This design was run with a modified .lib file in place of the original IHP SG13G2 PDK's. Gate delays, capacitances and power were changed (see the excerpt below), so these are not the results of the original IHP SG13G2. The PDK's .lef, .gds and wire RC files are unchanged.

**src/rtl/uart_frame_sender.sv**
```systemverilog
// Frame builder in front of the UART byte transmitter: wraps N buffer bytes as
// HDR0 HDR1 N[15:8] N[7:0] payload CHK, one byte per transmitter handshake.
module uart_frame_sender #(
    parameter int          ADDR_W = 10,
    parameter logic [7:0]  HDR0   = 8'hAA,
    parameter logic [7:0]  HDR1   = 8'h55
) (
    input  logic              Clk,
    input  logic              Rst,
    input  logic              Start,
    input  logic [15:0]       Length,
    output logic              Rd_En,
    output logic [ADDR_W-1:0] Rd_Addr,
    input  logic [7:0]        Rd_Data,
    output logic              Byte_En,
    output logic [7:0]        Data_Byte,
    input  logic              Tx_Done,
    output logic              Busy,
    output logic              Frame_Done
);

    typedef enum logic [2:0] {
        S_IDLE       = 3'd0,
        S_FETCH      = 3'd1,
        S_FETCH_WAIT = 3'd2,
        S_SEND       = 3'd3,
        S_WAIT_DONE  = 3'd4
    } state_t;

    state_t              state_q;
    logic [15:0]         len_q;
    logic [16:0]         pos_q;        // frame position of the byte currently in flight
    logic [ADDR_W-1:0]   addr_q;
    logic [7:0]          chk_q;
    logic [7:0]          data_q;
    logic                byte_en_q;
    logic                rd_en_q;
    logic                busy_q;
    logic                frame_done_q;

    logic [16:0]         next_pos_d;
    logic [16:0]         last_pos_d;
    logic                is_last_d;
    logic                is_payload_d;
    logic [7:0]          ctrl_byte_d;
    logic [7:0]          chk_add_d;

    // Classify the byte that follows the one in flight and prepare its value.
    always_comb begin
        next_pos_d   = pos_q + 17'd1;
        last_pos_d   = {1'b0, len_q} + 17'd4;
        is_last_d    = (pos_q == last_pos_d);
        is_payload_d = (next_pos_d >= 17'd4) && (next_pos_d < last_pos_d);
        case (next_pos_d)
            17'd1:   ctrl_byte_d = HDR1;
            17'd2:   ctrl_byte_d = len_q[15:8];
            17'd3:   ctrl_byte_d = len_q[7:0];
            default: ctrl_byte_d = chk_q;
        endcase
        if ((next_pos_d == 17'd2) || (next_pos_d == 17'd3)) begin
            chk_add_d = ctrl_byte_d;
        end else begin
            chk_add_d = 8'h00;
        end
    end

    // Frame sequencer; Data_Byte only changes after the matching Tx_Done.
    always_ff @(posedge Clk or posedge Rst) begin
        if (Rst) begin
            state_q      <= S_IDLE;
            len_q        <= 16'h0000;
            pos_q        <= 17'd0;
            addr_q       <= {ADDR_W{1'b0}};
            chk_q        <= 8'h00;
            data_q       <= 8'h00;
            byte_en_q    <= 1'b0;
            rd_en_q      <= 1'b0;
            busy_q       <= 1'b0;
            frame_done_q <= 1'b0;
        end else begin
            frame_done_q <= 1'b0;
            case (state_q)
                S_IDLE: begin
                    if (Start) begin
                        len_q     <= Length;
                        pos_q     <= 17'd0;
                        addr_q    <= {ADDR_W{1'b0}};
                        chk_q     <= 8'h00;
                        data_q    <= HDR0;
                        byte_en_q <= 1'b1;
                        busy_q    <= 1'b1;
                        state_q   <= S_SEND;
                    end
                end
                S_SEND: begin
                    byte_en_q <= 1'b0;
                    state_q   <= S_WAIT_DONE;
                end
                S_WAIT_DONE: begin
                    if (Tx_Done) begin
                        if (is_last_d) begin
                            busy_q       <= 1'b0;
                            frame_done_q <= 1'b1;
                            state_q      <= S_IDLE;
                        end else if (is_payload_d) begin
                            rd_en_q <= 1'b1;
                            pos_q   <= next_pos_d;
                            state_q <= S_FETCH;
                        end else begin
                            data_q    <= ctrl_byte_d;
                            chk_q     <= chk_q + chk_add_d;
                            byte_en_q <= 1'b1;
                            pos_q     <= next_pos_d;
                            state_q   <= S_SEND;
                        end
                    end
                end
                S_FETCH: begin
                    rd_en_q <= 1'b0;
                    state_q <= S_FETCH_WAIT;
                end
                S_FETCH_WAIT: begin
                    data_q    <= Rd_Data;
                    chk_q     <= chk_q + Rd_Data;
                    addr_q    <= addr_q + {{(ADDR_W-1){1'b0}}, 1'b1};
                    byte_en_q <= 1'b1;
                    state_q   <= S_SEND;
                end
                default: begin
                    state_q   <= S_IDLE;
                    byte_en_q <= 1'b0;
                    rd_en_q   <= 1'b0;
                    busy_q    <= 1'b0;
                end
            endcase
        end
    end

    assign Rd_En      = rd_en_q;
    assign Rd_Addr    = addr_q;
    assign Byte_En    = byte_en_q;
    assign Data_Byte  = data_q;
    assign Busy       = busy_q;
    assign Frame_Done = frame_done_q;

endmodule
```
**config.mk**
```make
export PLATFORM = ihp-sg13g2
export DESIGN_NAME = uart_frame_sender
export DESIGN_NICKNAME = d
export VERILOG_FILES = /design/src/rtl/uart_frame_sender.sv
export SDC_FILE = /design/constraint.sdc
export NUM_CORES = 1
export LEC_CHECK = 0
export ABC_AREA = 1
export BUFFER_PORTS_ARGS = -buffer_cell sg13g2_buf_2
export CAP_MARGIN = 25
export CORE_ASPECT_RATIO = 0.75
export CORE_MARGIN = 20
export CORE_UTILIZATION = 40
export DETAILED_ROUTE_END_ITERATION = 6
export LIB_FILES = /design/modified/sg13g2_stdcell_typ_1p20V_25C.lib
export PLACE_DENSITY = 0.6
export SKIP_CTS_REPAIR_TIMING = 1
export SLEW_MARGIN = 30
export SYNTH_ARGS = -nofsm -noshare
export SYNTH_HDL_FRONTEND = slang
export SYNTH_SLANG_ARGS = --single-unit
```
**constraint.sdc**
```tcl
create_clock -name Clk -period 6.1 [get_ports Clk]
set_input_delay 0.61 -clock Clk [delete_from_list [all_inputs] [get_ports Clk]]
set_output_delay 0.61 -clock Clk [all_outputs]
set_load 0.01 [all_outputs]
```
**ihp-sg13g2_excerpts/config.mk**
```make
# From ihp-sg13g2/config.mk (excerpt)
# A value set with ?= is a default, which the design's own settings replace.
export DONT_USE_CELLS += \
sg13g2_lgcp_1 \
sg13g2_sighold \
sg13g2_slgcp_1 \
sg13g2_dfrbp_2
export IO_PLACER_V ?= Metal2
export IO_PLACER_H ?= Metal3
export MIN_ROUTING_LAYER    ?= Metal2
export MAX_ROUTING_LAYER    ?= Metal5
```
**ihp-sg13g2_excerpts/tech.lef**
```lef
# From ihp-sg13g2/lef/sg13g2_tech.lef (excerpt)
LAYER Metal1
  TYPE ROUTING ;
  DIRECTION HORIZONTAL ;
  PITCH 0.42 ;
  WIDTH 0.16 ;
END Metal1
LAYER Metal2
  TYPE ROUTING ;
  DIRECTION VERTICAL ;
  PITCH 0.48 ;
  WIDTH 0.20 ;
END Metal2
LAYER Metal3
  TYPE ROUTING ;
  DIRECTION HORIZONTAL ;
  PITCH 0.42 ;
  WIDTH 0.20 ;
END Metal3
LAYER Metal4
  TYPE ROUTING ;
  DIRECTION VERTICAL ;
  PITCH 0.48 ;
  WIDTH 0.20 ;
END Metal4
LAYER Metal5
  TYPE ROUTING ;
  DIRECTION HORIZONTAL ;
  PITCH 0.42 ;
  WIDTH 0.20 ;
END Metal5
# From ihp-sg13g2/lef/sg13g2_stdcell.lef (excerpt)
SITE CoreSite
  CLASS CORE ;
  SIZE 0.48 BY 3.78 ;
END CoreSite
```
**ihp-sg13g2_excerpts/setRC.tcl**
```tcl
# From ihp-sg13g2/setRC.tcl (excerpt)
# kohm/um and pF/um, for estimates until the routed wires are extracted.
set_layer_rc -layer Metal2 -resistance 2.53519E-03 -capacitance 1.69121E-04
set_layer_rc -layer Metal3 -resistance 1.54329E-03 -capacitance 1.82832E-04
set_layer_rc -layer Metal4 -resistance 6.31424E-04 -capacitance 1.66454E-04
set_layer_rc -layer Metal5 -resistance 6.84051E-04 -capacitance 8.57431E-05
set_wire_rc -signal -resistance 2.07259E-03 -capacitance 1.73072E-04
set_wire_rc -clock -resistance 2.48603E-03 -capacitance 1.44812E-04
```
**ihp-sg13g2_excerpts/modified/cells.lib**
```liberty
/* Modified .lib (not the original IHP SG13G2 values) */
/* An excerpt, not the whole library; the values are the modified ones that the flow read. It holds,
   for a selection of cell families, the type with the most instances after synthesis. Some cells of
   the worst setup path after synthesis are included. Delay tables are given for some arcs of that
   path, cut to the rows and columns near its slews and loads. Further tables are examples, with
   their first few index points only. Other cells, attributes and tables are omitted. */
/* /design/modified/sg13g2_stdcell_typ_1p20V_25C.lib (modified) */
library (sg13g2_stdcell_typ_1p20V_25C) {
  delay_model : table_lookup;
  capacitive_load_unit (1,pf);
  leakage_power_unit : "1pW";
  time_unit : "1ns";
  voltage_unit : "1V";
  input_threshold_pct_fall : 50;
  input_threshold_pct_rise : 50;
  nom_voltage : 1.2;
  output_threshold_pct_fall : 50;
  output_threshold_pct_rise : 50;
  slew_lower_threshold_pct_fall : 20;
  slew_lower_threshold_pct_rise : 20;
  slew_upper_threshold_pct_fall : 80;
  slew_upper_threshold_pct_rise : 80;
  power_lut_template (POWER_7x7ds1) {
    variable_1 : input_transition_time;
    variable_2 : total_output_net_capacitance;
  }
  lu_table_template (TIMING_DELAY_7x7ds1) {
    variable_1 : input_net_transition;
    variable_2 : total_output_net_capacitance;
  }
  power_lut_template (passive_POWER_7x1ds1) {
    variable_1 : input_transition_time;
  }
  cell (sg13g2_a21oi_1) {
    area : 9.072;
    cell_leakage_power : 139.662;
    pin (Y) {
      direction : "output";
      function : "!((A1*A2)+B1)";
      max_capacitance : 0.3;
    }
    pin (A1) {
      direction : "input";
      capacitance : 0.00268239;
    }
    pin (A2) {
      direction : "input";
      capacitance : 0.00271405;
    }
    pin (B1) {
      direction : "input";
      capacitance : 0.00256168;
    }
  }
  cell (sg13g2_a21oi_2) {
    area : 14.5152;
    pin (Y) {
      direction : "output";
      function : "!((A1*A2)+B1)";
      max_capacitance : 0.6;
      timing () {
        related_pin : "A1";
        timing_sense : negative_unate;
        timing_type : combinational;
        cell_fall (TIMING_DELAY_7x7ds1) {
          index_1 ("0.0966, 0.174");
          index_2 ("0.001, 0.0468");
          values ( \
            "0.0637239, 0.17566", \
            "0.0806653, 0.212489" \
          );
        }
      }
    }
    pin (A1) {
      direction : "input";
      capacitance : 0.00517361;
    }
    pin (A2) {
      direction : "input";
      capacitance : 0.00541145;
    }
    pin (B1) {
      direction : "input";
      capacitance : 0.0050197;
    }
  }
  cell (sg13g2_and2_1) {
    area : 9.072;
    cell_leakage_power : 180.269;
    pin (X) {
      direction : "output";
      function : "(A*B)";
      max_capacitance : 0.3;
    }
    pin (A) {
      direction : "input";
      capacitance : 0.00269511;
    }
    pin (B) {
      direction : "input";
      capacitance : 0.00268829;
    }
  }
  cell (sg13g2_and3_1) {
    area : 12.7008;
    pin (X) {
      direction : "output";
      function : "(A*B*C)";
      max_capacitance : 0.3;
      timing () {
        related_pin : "B";
        timing_sense : positive_unate;
        timing_type : combinational;
        cell_rise (TIMING_DELAY_7x7ds1) {
          index_1 ("0.0186, 0.0966, 0.174");
          index_2 ("0.001, 0.0234");
          values ( \
            "0.0981138, 0.172826", \
            "0.128483, 0.203909", \
            "0.15103, 0.228105" \
          );
        }
      }
    }
    pin (A) {
      direction : "input";
      capacitance : 0.00268786;
    }
    pin (B) {
      direction : "input";
      capacitance : 0.00266527;
    }
    pin (C) {
      direction : "input";
      capacitance : 0.00267383;
    }
  }
  cell (sg13g2_buf_1) {
    area : 7.2576;
    cell_leakage_power : 201.88;
    pin (X) {
      direction : "output";
      function : "A";
      max_capacitance : 0.3;
    }
    pin (A) {
      direction : "input";
      capacitance : 0.00205968;
    }
  }
  cell (sg13g2_buf_4) {
    area : 14.5152;
    pin (X) {
      direction : "output";
      function : "A";
      max_capacitance : 1.2;
      timing () {
        related_pin : "A";
        timing_sense : positive_unate;
        timing_type : combinational;
        cell_rise (TIMING_DELAY_7x7ds1) {
          index_1 ("0.0186, 0.0966, 0.174");
          index_2 ("0.001, 0.0936");
          values ( \
            "0.077949, 0.161119", \
            "0.123818, 0.208289", \
            "0.156276, 0.243467" \
          );
        }
      }
    }
    pin (A) {
      direction : "input";
      capacitance : 0.00336896;
    }
  }
  cell (sg13g2_dfrbpq_1) {
    area : 48.9888;
    cell_leakage_power : 541.147;
    pin (Q) {
      direction : "output";
      function : "IQ";
      max_capacitance : 0.3;
      timing () {
        related_pin : "CLK";
        timing_sense : non_unate;
        timing_type : rising_edge;
        cell_rise (TIMING_DELAY_7x7ds1) {
          index_1 ("0.0186, 0.0966");
          index_2 ("0.001, 0.0234");
          values ( \
            "0.209458, 0.296885", \
            "0.259803, 0.348001" \
          );
        }
      }
    }
    pin (CLK) {
      direction : "input";
      capacitance : 0.00276968;
      internal_power () {
        rise_power (passive_POWER_7x1ds1) {
          index_1 ("0.0186, 0.0966");
          values ( \
            "0.0079537, 0.00767556" \
          );
        }
      }
    }
    pin (D) {
      direction : "input";
      capacitance : 0.00141962;
    }
    pin (RESET_B) {
      direction : "input";
      capacitance : 0.00508666;
    }
    ff (IQ,IQN) {
      clear : "RESET_B'";
      clocked_on : "CLK";
      next_state : "D";
    }
  }
  cell (sg13g2_inv_1) {
    area : 5.4432;
    cell_leakage_power : 67.4134;
    pin (Y) {
      direction : "output";
      function : "!(A)";
      max_capacitance : 0.3;
    }
    pin (A) {
      direction : "input";
      capacitance : 0.0025807;
    }
  }
  cell (sg13g2_inv_2) {
    area : 7.2576;
    pin (Y) {
      direction : "output";
      function : "!(A)";
      max_capacitance : 0.6;
      timing () {
        related_pin : "A";
        timing_sense : negative_unate;
        timing_type : combinational;
        cell_rise (TIMING_DELAY_7x7ds1) {
          index_1 ("0.0966, 0.174, 0.3294");
          index_2 ("0.001, 0.0468, 0.078");
          values ( \
            "0.042416, 0.159662, 0.216338", \
            "0.0520714, 0.201732, 0.26521", \
            "0.0635976, 0.26723, 0.347201" \
          );
        }
      }
    }
    pin (A) {
      direction : "input";
      capacitance : 0.00510739;
    }
  }
  cell (sg13g2_mux2_1) {
    area : 18.144;
    cell_leakage_power : 428.63;
    pin (X) {
      direction : "output";
      function : "(!S*A0)+(S*A1)";
      max_capacitance : 0.3;
      timing () {
        related_pin : "A0";
        timing_sense : positive_unate;
        timing_type : combinational;
        cell_rise (TIMING_DELAY_7x7ds1) {
          index_1 ("0.0186, 0.0966, 0.174");
          index_2 ("0.001, 0.0234, 0.039");
          values ( \
            "0.122865, 0.232691, 0.301725", \
            "0.178094, 0.288438, 0.357622", \
            "0.215678, 0.327411, 0.396817" \
          );
        }
      }
    }
    pin (A0) {
      direction : "input";
      capacitance : 0.00283616;
    }
    pin (A1) {
      direction : "input";
      capacitance : 0.0029423;
    }
    pin (S) {
      direction : "input";
      capacitance : 0.00515132;
    }
  }
  cell (sg13g2_nand2_1) {
    area : 7.2576;
    cell_leakage_power : 99.1196;
    pin (Y) {
      direction : "output";
      function : "!(A*B)";
      max_capacitance : 0.3;
      internal_power () {
        related_pin : "B";
        rise_power (POWER_7x7ds1) {
          index_1 ("0.0186, 0.0966");
          index_2 ("0.001, 0.0234, 0.039");
          values ( \
            "0.00136189, 0.00146489, 0.00144766", \
            "0.00125538, 0.00136985, 0.00137348" \
          );
        }
      }
    }
    pin (A) {
      direction : "input";
      capacitance : 0.00239532;
    }
    pin (B) {
      direction : "input";
      capacitance : 0.00247184;
    }
  }
  cell (sg13g2_nand2_2) {
    area : 10.8864;
    pin (Y) {
      direction : "output";
      function : "!(A*B)";
      max_capacitance : 0.6;
      timing () {
        related_pin : "A";
        timing_sense : negative_unate;
        timing_type : combinational;
        cell_fall (TIMING_DELAY_7x7ds1) {
          index_1 ("0.0186, 0.0966");
          index_2 ("0.001, 0.0468, 0.078");
          values ( \
            "0.0358091, 0.165748, 0.251531", \
            "0.0627768, 0.219152, 0.305976" \
          );
        }
      }
    }
    pin (A) {
      direction : "input";
      capacitance : 0.00464104;
    }
    pin (B) {
      direction : "input";
      capacitance : 0.0047419;
    }
  }
  cell (sg13g2_nor2_1) {
    area : 7.2576;
    cell_leakage_power : 115.264;
    pin (Y) {
      direction : "output";
      function : "!(A+B)";
      max_capacitance : 0.3;
    }
    pin (A) {
      direction : "input";
      capacitance : 0.00279743;
    }
    pin (B) {
      direction : "input";
      capacitance : 0.00268554;
    }
  }
  cell (sg13g2_nor2_2) {
    area : 10.8864;
    pin (Y) {
      direction : "output";
      function : "!(A+B)";
      max_capacitance : 0.3;
      timing () {
        related_pin : "B";
        timing_sense : negative_unate;
        timing_type : combinational;
        cell_rise (TIMING_DELAY_7x7ds1) {
          index_1 ("0.0186, 0.0966, 0.174, 0.3294");
          index_2 ("0.001, 0.0234");
          values ( \
            "0.0534247, 0.170826", \
            "0.088726, 0.229176", \
            "0.106891, 0.277974", \
            "0.132083, 0.352595" \
          );
        }
      }
    }
    pin (A) {
      direction : "input";
      capacitance : 0.00533905;
    }
    pin (B) {
      direction : "input";
      capacitance : 0.00515597;
    }
  }
  cell (sg13g2_o21ai_1) {
    area : 9.072;
    cell_leakage_power : 119.042;
    pin (Y) {
      direction : "output";
      function : "!((A1+A2)*B1)";
      max_capacitance : 0.3;
      timing () {
        related_pin : "A2";
        timing_sense : negative_unate;
        timing_type : combinational;
        cell_rise (TIMING_DELAY_7x7ds1) {
          index_1 ("0.0186, 0.0966, 0.174");
          index_2 ("0.001, 0.0234");
          values ( \
            "0.0526354, 0.194728", \
            "0.0791077, 0.226793", \
            "0.0976878, 0.258116" \
          );
        }
      }
      internal_power () {
        related_pin : "B1";
        rise_power (POWER_7x7ds1) {
          index_1 ("0.0186, 0.0966, 0.174");
          index_2 ("0.001, 0.0234");
          values ( \
            "0.00126008, 0.0016422", \
            "0.00114597, 0.00146658", \
            "0.00125629, 0.00135895" \
          );
        }
      }
    }
    pin (A1) {
      direction : "input";
      capacitance : 0.00357384;
    }
    pin (A2) {
      direction : "input";
      capacitance : 0.00354104;
    }
    pin (B1) {
      direction : "input";
      capacitance : 0.00340221;
    }
  }
  cell (sg13g2_or2_1) {
    area : 9.072;
    cell_leakage_power : 103.406;
    pin (X) {
      direction : "output";
      function : "(A+B)";
      max_capacitance : 0.3;
      timing () {
        related_pin : "A";
        timing_sense : positive_unate;
        timing_type : combinational;
        cell_rise (TIMING_DELAY_7x7ds1) {
          index_1 ("0.0186, 0.0966");
          index_2 ("0.001, 0.0234");
          values ( \
            "0.0896231, 0.194522", \
            "0.148713, 0.254445" \
          );
        }
      }
    }
    pin (A) {
      direction : "input";
      capacitance : 0.00195031;
    }
    pin (B) {
      direction : "input";
      capacitance : 0.00181472;
    }
  }
  cell (sg13g2_xnor2_1) {
    area : 14.5152;
    cell_leakage_power : 385.639;
    pin (Y) {
      direction : "output";
      function : "!(A^B)";
      max_capacitance : 0.3;
      timing () {
        related_pin : "B";
        timing_sense : non_unate;
        timing_type : combinational;
        cell_rise (TIMING_DELAY_7x7ds1) {
          index_1 ("0.0186, 0.0966, 0.174");
          index_2 ("0.001, 0.0234");
          values ( \
            "0.0428974, 0.163991", \
            "0.0686496, 0.196763", \
            "0.0848003, 0.227952" \
          );
        }
      }
    }
    pin (A) {
      direction : "input";
      capacitance : 0.00590288;
    }
    pin (B) {
      direction : "input";
      capacitance : 0.00534273;
    }
  }
}
```
# results with the modified .lib
## Cells and area after synthesis, for the excerpt's cell types

Cells by type:

| library cell | number | area (sq um) |
|---|---|---|
| nand2_1 | 96 | 696.7 |
| o21ai_1 | 82 | 743.9 |
| inv_1 | 79 | 430.0 |
| dfrbpq_1 | 66 | 3233.3 |
| xnor2_1 | 42 | 609.6 |
| a21oi_1 | 31 | 281.2 |
| nor2_1 | 22 | 159.7 |
| and2_1 | 12 | 108.9 |
| buf_1 | 12 | 87.1 |
| a21oi_2 | 7 | 101.6 |
| nor2_2 | 7 | 76.2 |
| or2_1 | 4 | 36.3 |
| and3_1 | 3 | 38.1 |
| mux2_1 | 2 | 36.3 |
| buf_4 | 2 | 29.0 |
| nand2_2 | 2 | 21.8 |
| inv_2 | 2 | 14.5 |
| types not in the excerpt (14) | 86 | 944.7 |
| total | 557 | 7648.9 |

## Worst setup path after synthesis, arc by arc

Ideal clock, no wire load.

- Path type: register to register
- Clock arrival at the launching flip-flop: 0.0000 ns

Arc by arc:

| library cell | arc | transitions | slew at the input (ns) | load capacitance (pF) | arc delay (ns) |
|---|---|---|---|---|---|
| dfrbpq_1 | CLK to Q | rise to rise | 0.0000 | 0.0158 | 0.2550 |
| buf_16 | A to X | rise to rise | 0.0990 | 0.0254 | 0.1092 |
| and3_1 | B to X | rise to rise | 0.0265 | 0.0024 | 0.1059 |
| nand4_1 | A to Y | rise to fall | 0.0304 | 0.0032 | 0.1019 |
| buf_4 | A to X | fall to fall | 0.1005 | 0.0213 | 0.1269 |
| nor2_2 | B to Y | fall to rise | 0.0371 | 0.0048 | 0.0828 |
| nand4_1 | A to Y | rise to fall | 0.0754 | 0.0074 | 0.1660 |
| nor2_2 | B to Y | fall to rise | 0.1594 | 0.0104 | 0.1728 |
| nand4_1 | A to Y | rise to fall | 0.1439 | 0.0137 | 0.2645 |
| inv_2 | A to Y | fall to rise | 0.2512 | 0.0024 | 0.0633 |
| nand3_1 | A to Y | rise to fall | 0.0585 | 0.0129 | 0.1708 |
| xor2_1 | B to X | fall to rise | 0.1709 | 0.0195 | 0.1956 |
| and2_1 | B to X | rise to rise | 0.1714 | 0.0035 | 0.1288 |
| buf_4 | A to X | rise to rise | 0.0318 | 0.0170 | 0.1002 |
| nand2_2 | A to Y | rise to fall | 0.0384 | 0.0084 | 0.0646 |
| o21ai_1 | A2 to Y | fall to rise | 0.0544 | 0.0070 | 0.1036 |
| a21oi_2 | A1 to Y | rise to fall | 0.0981 | 0.0079 | 0.0811 |
| xnor2_1 | B to Y | fall to rise | 0.0557 | 0.0114 | 0.1131 |
| a21oi_2 | A2 to Y | rise to fall | 0.1166 | 0.0092 | 0.0932 |
| o21ai_1 | A2 to Y | fall to rise | 0.0641 | 0.0105 | 0.1296 |
| a21oi_2 | A1 to Y | rise to fall | 0.1281 | 0.0084 | 0.0900 |
| o21ai_1 | A2 to Y | fall to rise | 0.0619 | 0.0116 | 0.1358 |
| a21oi_2 | A1 to Y | rise to fall | 0.1369 | 0.0053 | 0.0841 |
| xnor2_1 | B to Y | fall to fall | 0.0554 | 0.0033 | 0.0880 |
| o21ai_1 | A2 to Y | fall to rise | 0.0410 | 0.0014 | 0.0628 |

- Arrival: 3.0897 ns
- Data required time: 5.9322 ns
- Setup slack: 2.8425 ns

# results with the modified .lib
==> results.cfg <==
[sta]
fin_crit_ns = 4.31
rsz0062_at_grt = no
drv_fanout = 1
hold_viol_final = 0
setup_tns_ns = 0
fmax_ghz = 0.232
fin_skew_ns = 0.00776
slew_headroom_pct = 65.9
final_max_slew_viol_count = 0
finalSetupViolCount = 0
worstMarginPinSlew_ns = 0.854
post-route-period-util_pct = 70.7

[die]
io_pins = 50
start_util_pct = 42.3
nWellTaps = 0
core_area_um2 = 18100
num_rows = 30
die_h_um = 160
die_area_um2 = 31900
die_w_um = 200

[synth]
syn_inst = 557
ys_warn_count = 1
ys_ff_latch = 66
syn-cell-area_um2 = 7650
synth-seq-area-share_pct = 42.3
synth_ff_type = dfrbpq_1
yosys-top-cells-count = nand2_1, o21ai_1, inv_1, dfrbpq_1, xnor2_1
synth_nets = 585
synth_area_leader_cell = dfrbpq_1
syn_area_per_cell_um2 = 13.7
synth_most_common_cell = nand2_1
synth.area.top_cells = dfrbpq_1, o21ai_1, nand2_1
yosysUniqueCellTypes = 31
yosysTopAreaCellShare_pct = 42.3

[pwr]
pwr-share-comb_pct = 33.0
peakVddDrop_v = 0.00241
p_leak_uw = 0.635
clkPwrFrac_pct = 31.0
seq_power_share_pct = 36.1
power_density_nw_per_um2 = 197
p_sw_share_pct = 35.7
p_int_uw = 1120
power.switching_uw = 624
power_uw = 1750

[routing]
ant_nets = 0
routed_via_density = 5.95
wl_metal4_um = 405
drtIter0Drc = 204
post_drt_wl_per_cell_um = 24.1
wirelength_um = 15400
drt_first_pass_iters = 4
num_vias = 3809
drc = 0
route.metal3.wl_um = 8110
wl_metal2_um = 6870

[critical_path]
rr_startpoint = pos_q[1]
path_class = reg2reg
cp_num_buf_inv = 0
worstSetupStartpointType = register
cp_top_family = simple AND/OR/NAND/NOR gates
startpoint = pos_q[1]
crit_required_ns = 6.24
arrival_ns = 4.46
regToRegEndpoint = chk_q[7]
end_kind = register
r2r_cells = 21
crit_chain = and3_1 > nand4_1 > nor2_2 > nand4_1 > nor2_2 > nand4_1 > xnor2_1 > nand3_1 > a21oi_2 > and2_1 > nand2_2 > o21ai_1 > a21oi_2 > xnor2_1 > a21oi_2 > o21ai_1 > a21oi_2 > o21ai_1 > a21oi_2 > xnor2_1 > o21ai_1
max_stage_delay_ns = 0.41
cpMostUsedCell = a21oi_2
r2r_setup_slack_ns = 1.79
path_max_fanout = 8
critPathSlowestCell = nand4_1

[global_route]
first_global_vias = 3976
grt_pass1_wl_um = 24300
grt.overflow.total = 0
track_usage_pct = 6.66
grt_max_degree = 17
antenna_found_initial = 0

[hold_path]
hold_end = Data_Byte[2]
hp-class = reg2reg
hold_depth = 2
holdCritStartpoint = Data_Byte[2]

[cts]
clk_latency_ns = 0.32
cts.path.max_buffers = 2
cts.sinks = 66
cts_root_buf = buf_8
path_clk_slew_ns = 0.03
htreeDepth = 4
cts_tree = built
cts_buffers = 17

[outcome]
outcome = finished with violations
violations = max-fanout violations

[placed_design]
hpwlAfterDp_um = 12300
gp_congestion = 0.506
io_buffer_count = 49

[layout]
diodes = 0
fin_util_pct = 49.0
nets = 656
fillerInstances = 1097
syn_to_final_growth_pct = 15.7
layout-drive-gt1-share_pct = 13.6

[job]
maxCapViolCount = 0
==> logic make-up after synthesis <==
group / share of synthesized area [%]
simple gates: 21.9
compound gates: 17.4
buf+inv: 9.06
flops: 42.3
xor+xnor: 8.92
mux: 0.474
==> worst reg2reg max path: stages, from the launching register on <==
cell and delay, ns:
dfrbpq_1 0.35, and3_1 0.17, nand4_1 0.41, nor2_2 0.22, nand4_1 0.26, nor2_2 0.21
nand4_1 0.33, xnor2_1 0.26, nand3_1 0.19, a21oi_2 0.15, and2_1 0.18, nand2_2 0.11
o21ai_1 0.16, a21oi_2 0.11, xnor2_1 0.15, a21oi_2 0.11, o21ai_1 0.21, a21oi_2 0.12
o21ai_1 0.16, a21oi_2 0.09, xnor2_1 0.10, o21ai_1 0.08
==> area by class of cell <==
type                       count  area (um^2)  share of cell area, %
clock buffer                  17          749                   8.46
clock inverter                14         76.2                  0.861
inverter                      83          466                   5.27
multi-input combinational    389         3720                   42.1
sequential                    66         3230                   36.5
timing repair buffer          71          604                   6.83
==> state kept, by name, summed over array words and instances (netlist names) <==
name and flops:
Byte_En 1, chk_q 8, Busy 1, state_q 3, Rd_En 1, Rd_Addr 10
len_q 16, Data_Byte 8, pos_q 17, Frame_Done 1
==> worst max-delay path by stage <==
stage	cells past startpoint	slack (ns)	endpoint
floorplan	24	2.84	chk_q[7]
global placement	22	2.00	chk_q[7]
detailed placement	21	1.90	chk_q[7]
CTS	21	1.86	chk_q[7]
global route	20	1.38	chk_q[7]
finish	21	1.79	chk_q[7]
==> metrics by stage <==
| stage | hold slack, ns | std cells | worst slack (ns) | instance area (um^2) |
|---|---|---|---|---|
| 2_1_floorplan | 0.342 | 557 | 2.84 | 7650 |
| 3_3_place_gp | 0.372 | 609 | 2.00 | 8030 |
| 3_5_place_dp | 0.370 | 609 | 1.90 | 8030 |
| 4_1_cts | 0.383 | 640 | 1.86 | 8850 |
| 5_1_grt | 0.399 | 640 | 1.38 | 8850 |
| 6_report | 0.372 | 640 | 1.79 | 8850 |
==> layer usage <==
metal	up-vias	part of all wire [%]	global-route usage, %
Metal5	-	0.18	0
Metal1	2015	-	-
Metal2	1728	45	13.9
Metal3	64	53	12.8
Metal4	2	2.6	0
==> placed cells by master (no fill, tap or decap) <==
| master | netlist | routed |
|---|---|---|
| a21oi_1 | 31 | 31 |
| a21oi_2 | 7 | 7 |
| nand2_2 | 2 | 2 |
| nor4_1 | 1 | 1 |
| a21o_1 | 3 | 3 |
| inv_4 | 2 | 2 |
| inv_1 | 79 | 93 |
| buf_16 | 1 | 16 |
| and2_1 | 12 | 12 |
| nand2b_1 | 9 | 9 |
| buf_1 | 12 | 22 |
| nand3_1 | 26 | 26 |
| xnor2_1 | 42 | 42 |
| nor2_2 | 7 | 7 |
| buf_8 | 2 | 1 |
| dfrbpq_1 | 66 | 66 |
| inv_2 | 2 | 2 |
| nor3_2 | 1 | 1 |
| and3_1 | 3 | 3 |
| nand4_1 | 12 | 12 |
| nor2b_1 | 5 | 5 |
| nand2_1 | 96 | 96 |
| o21ai_1 | 82 | 82 |
| or2_1 | 4 | 4 |
| buf_2 | 2 | 49 |
| nor3_1 | 2 | 2 |
| a22oi_1 | 15 | 15 |
| nor2_1 | 22 | 22 |
| mux2_1 | 2 | 2 |
| xor2_1 | 5 | 5 |
==> power groups by stage <==
stage               sequential, uW  clock [uW]  combinational (uW)
finish                         631         541                 576
global route                   642         569                 650
CTS                            631         549                 575
detailed placement             634           0                 569
global placement               632           0                 566
floorplan                      616           0                 422
Power figures use the tool's default switching activity.
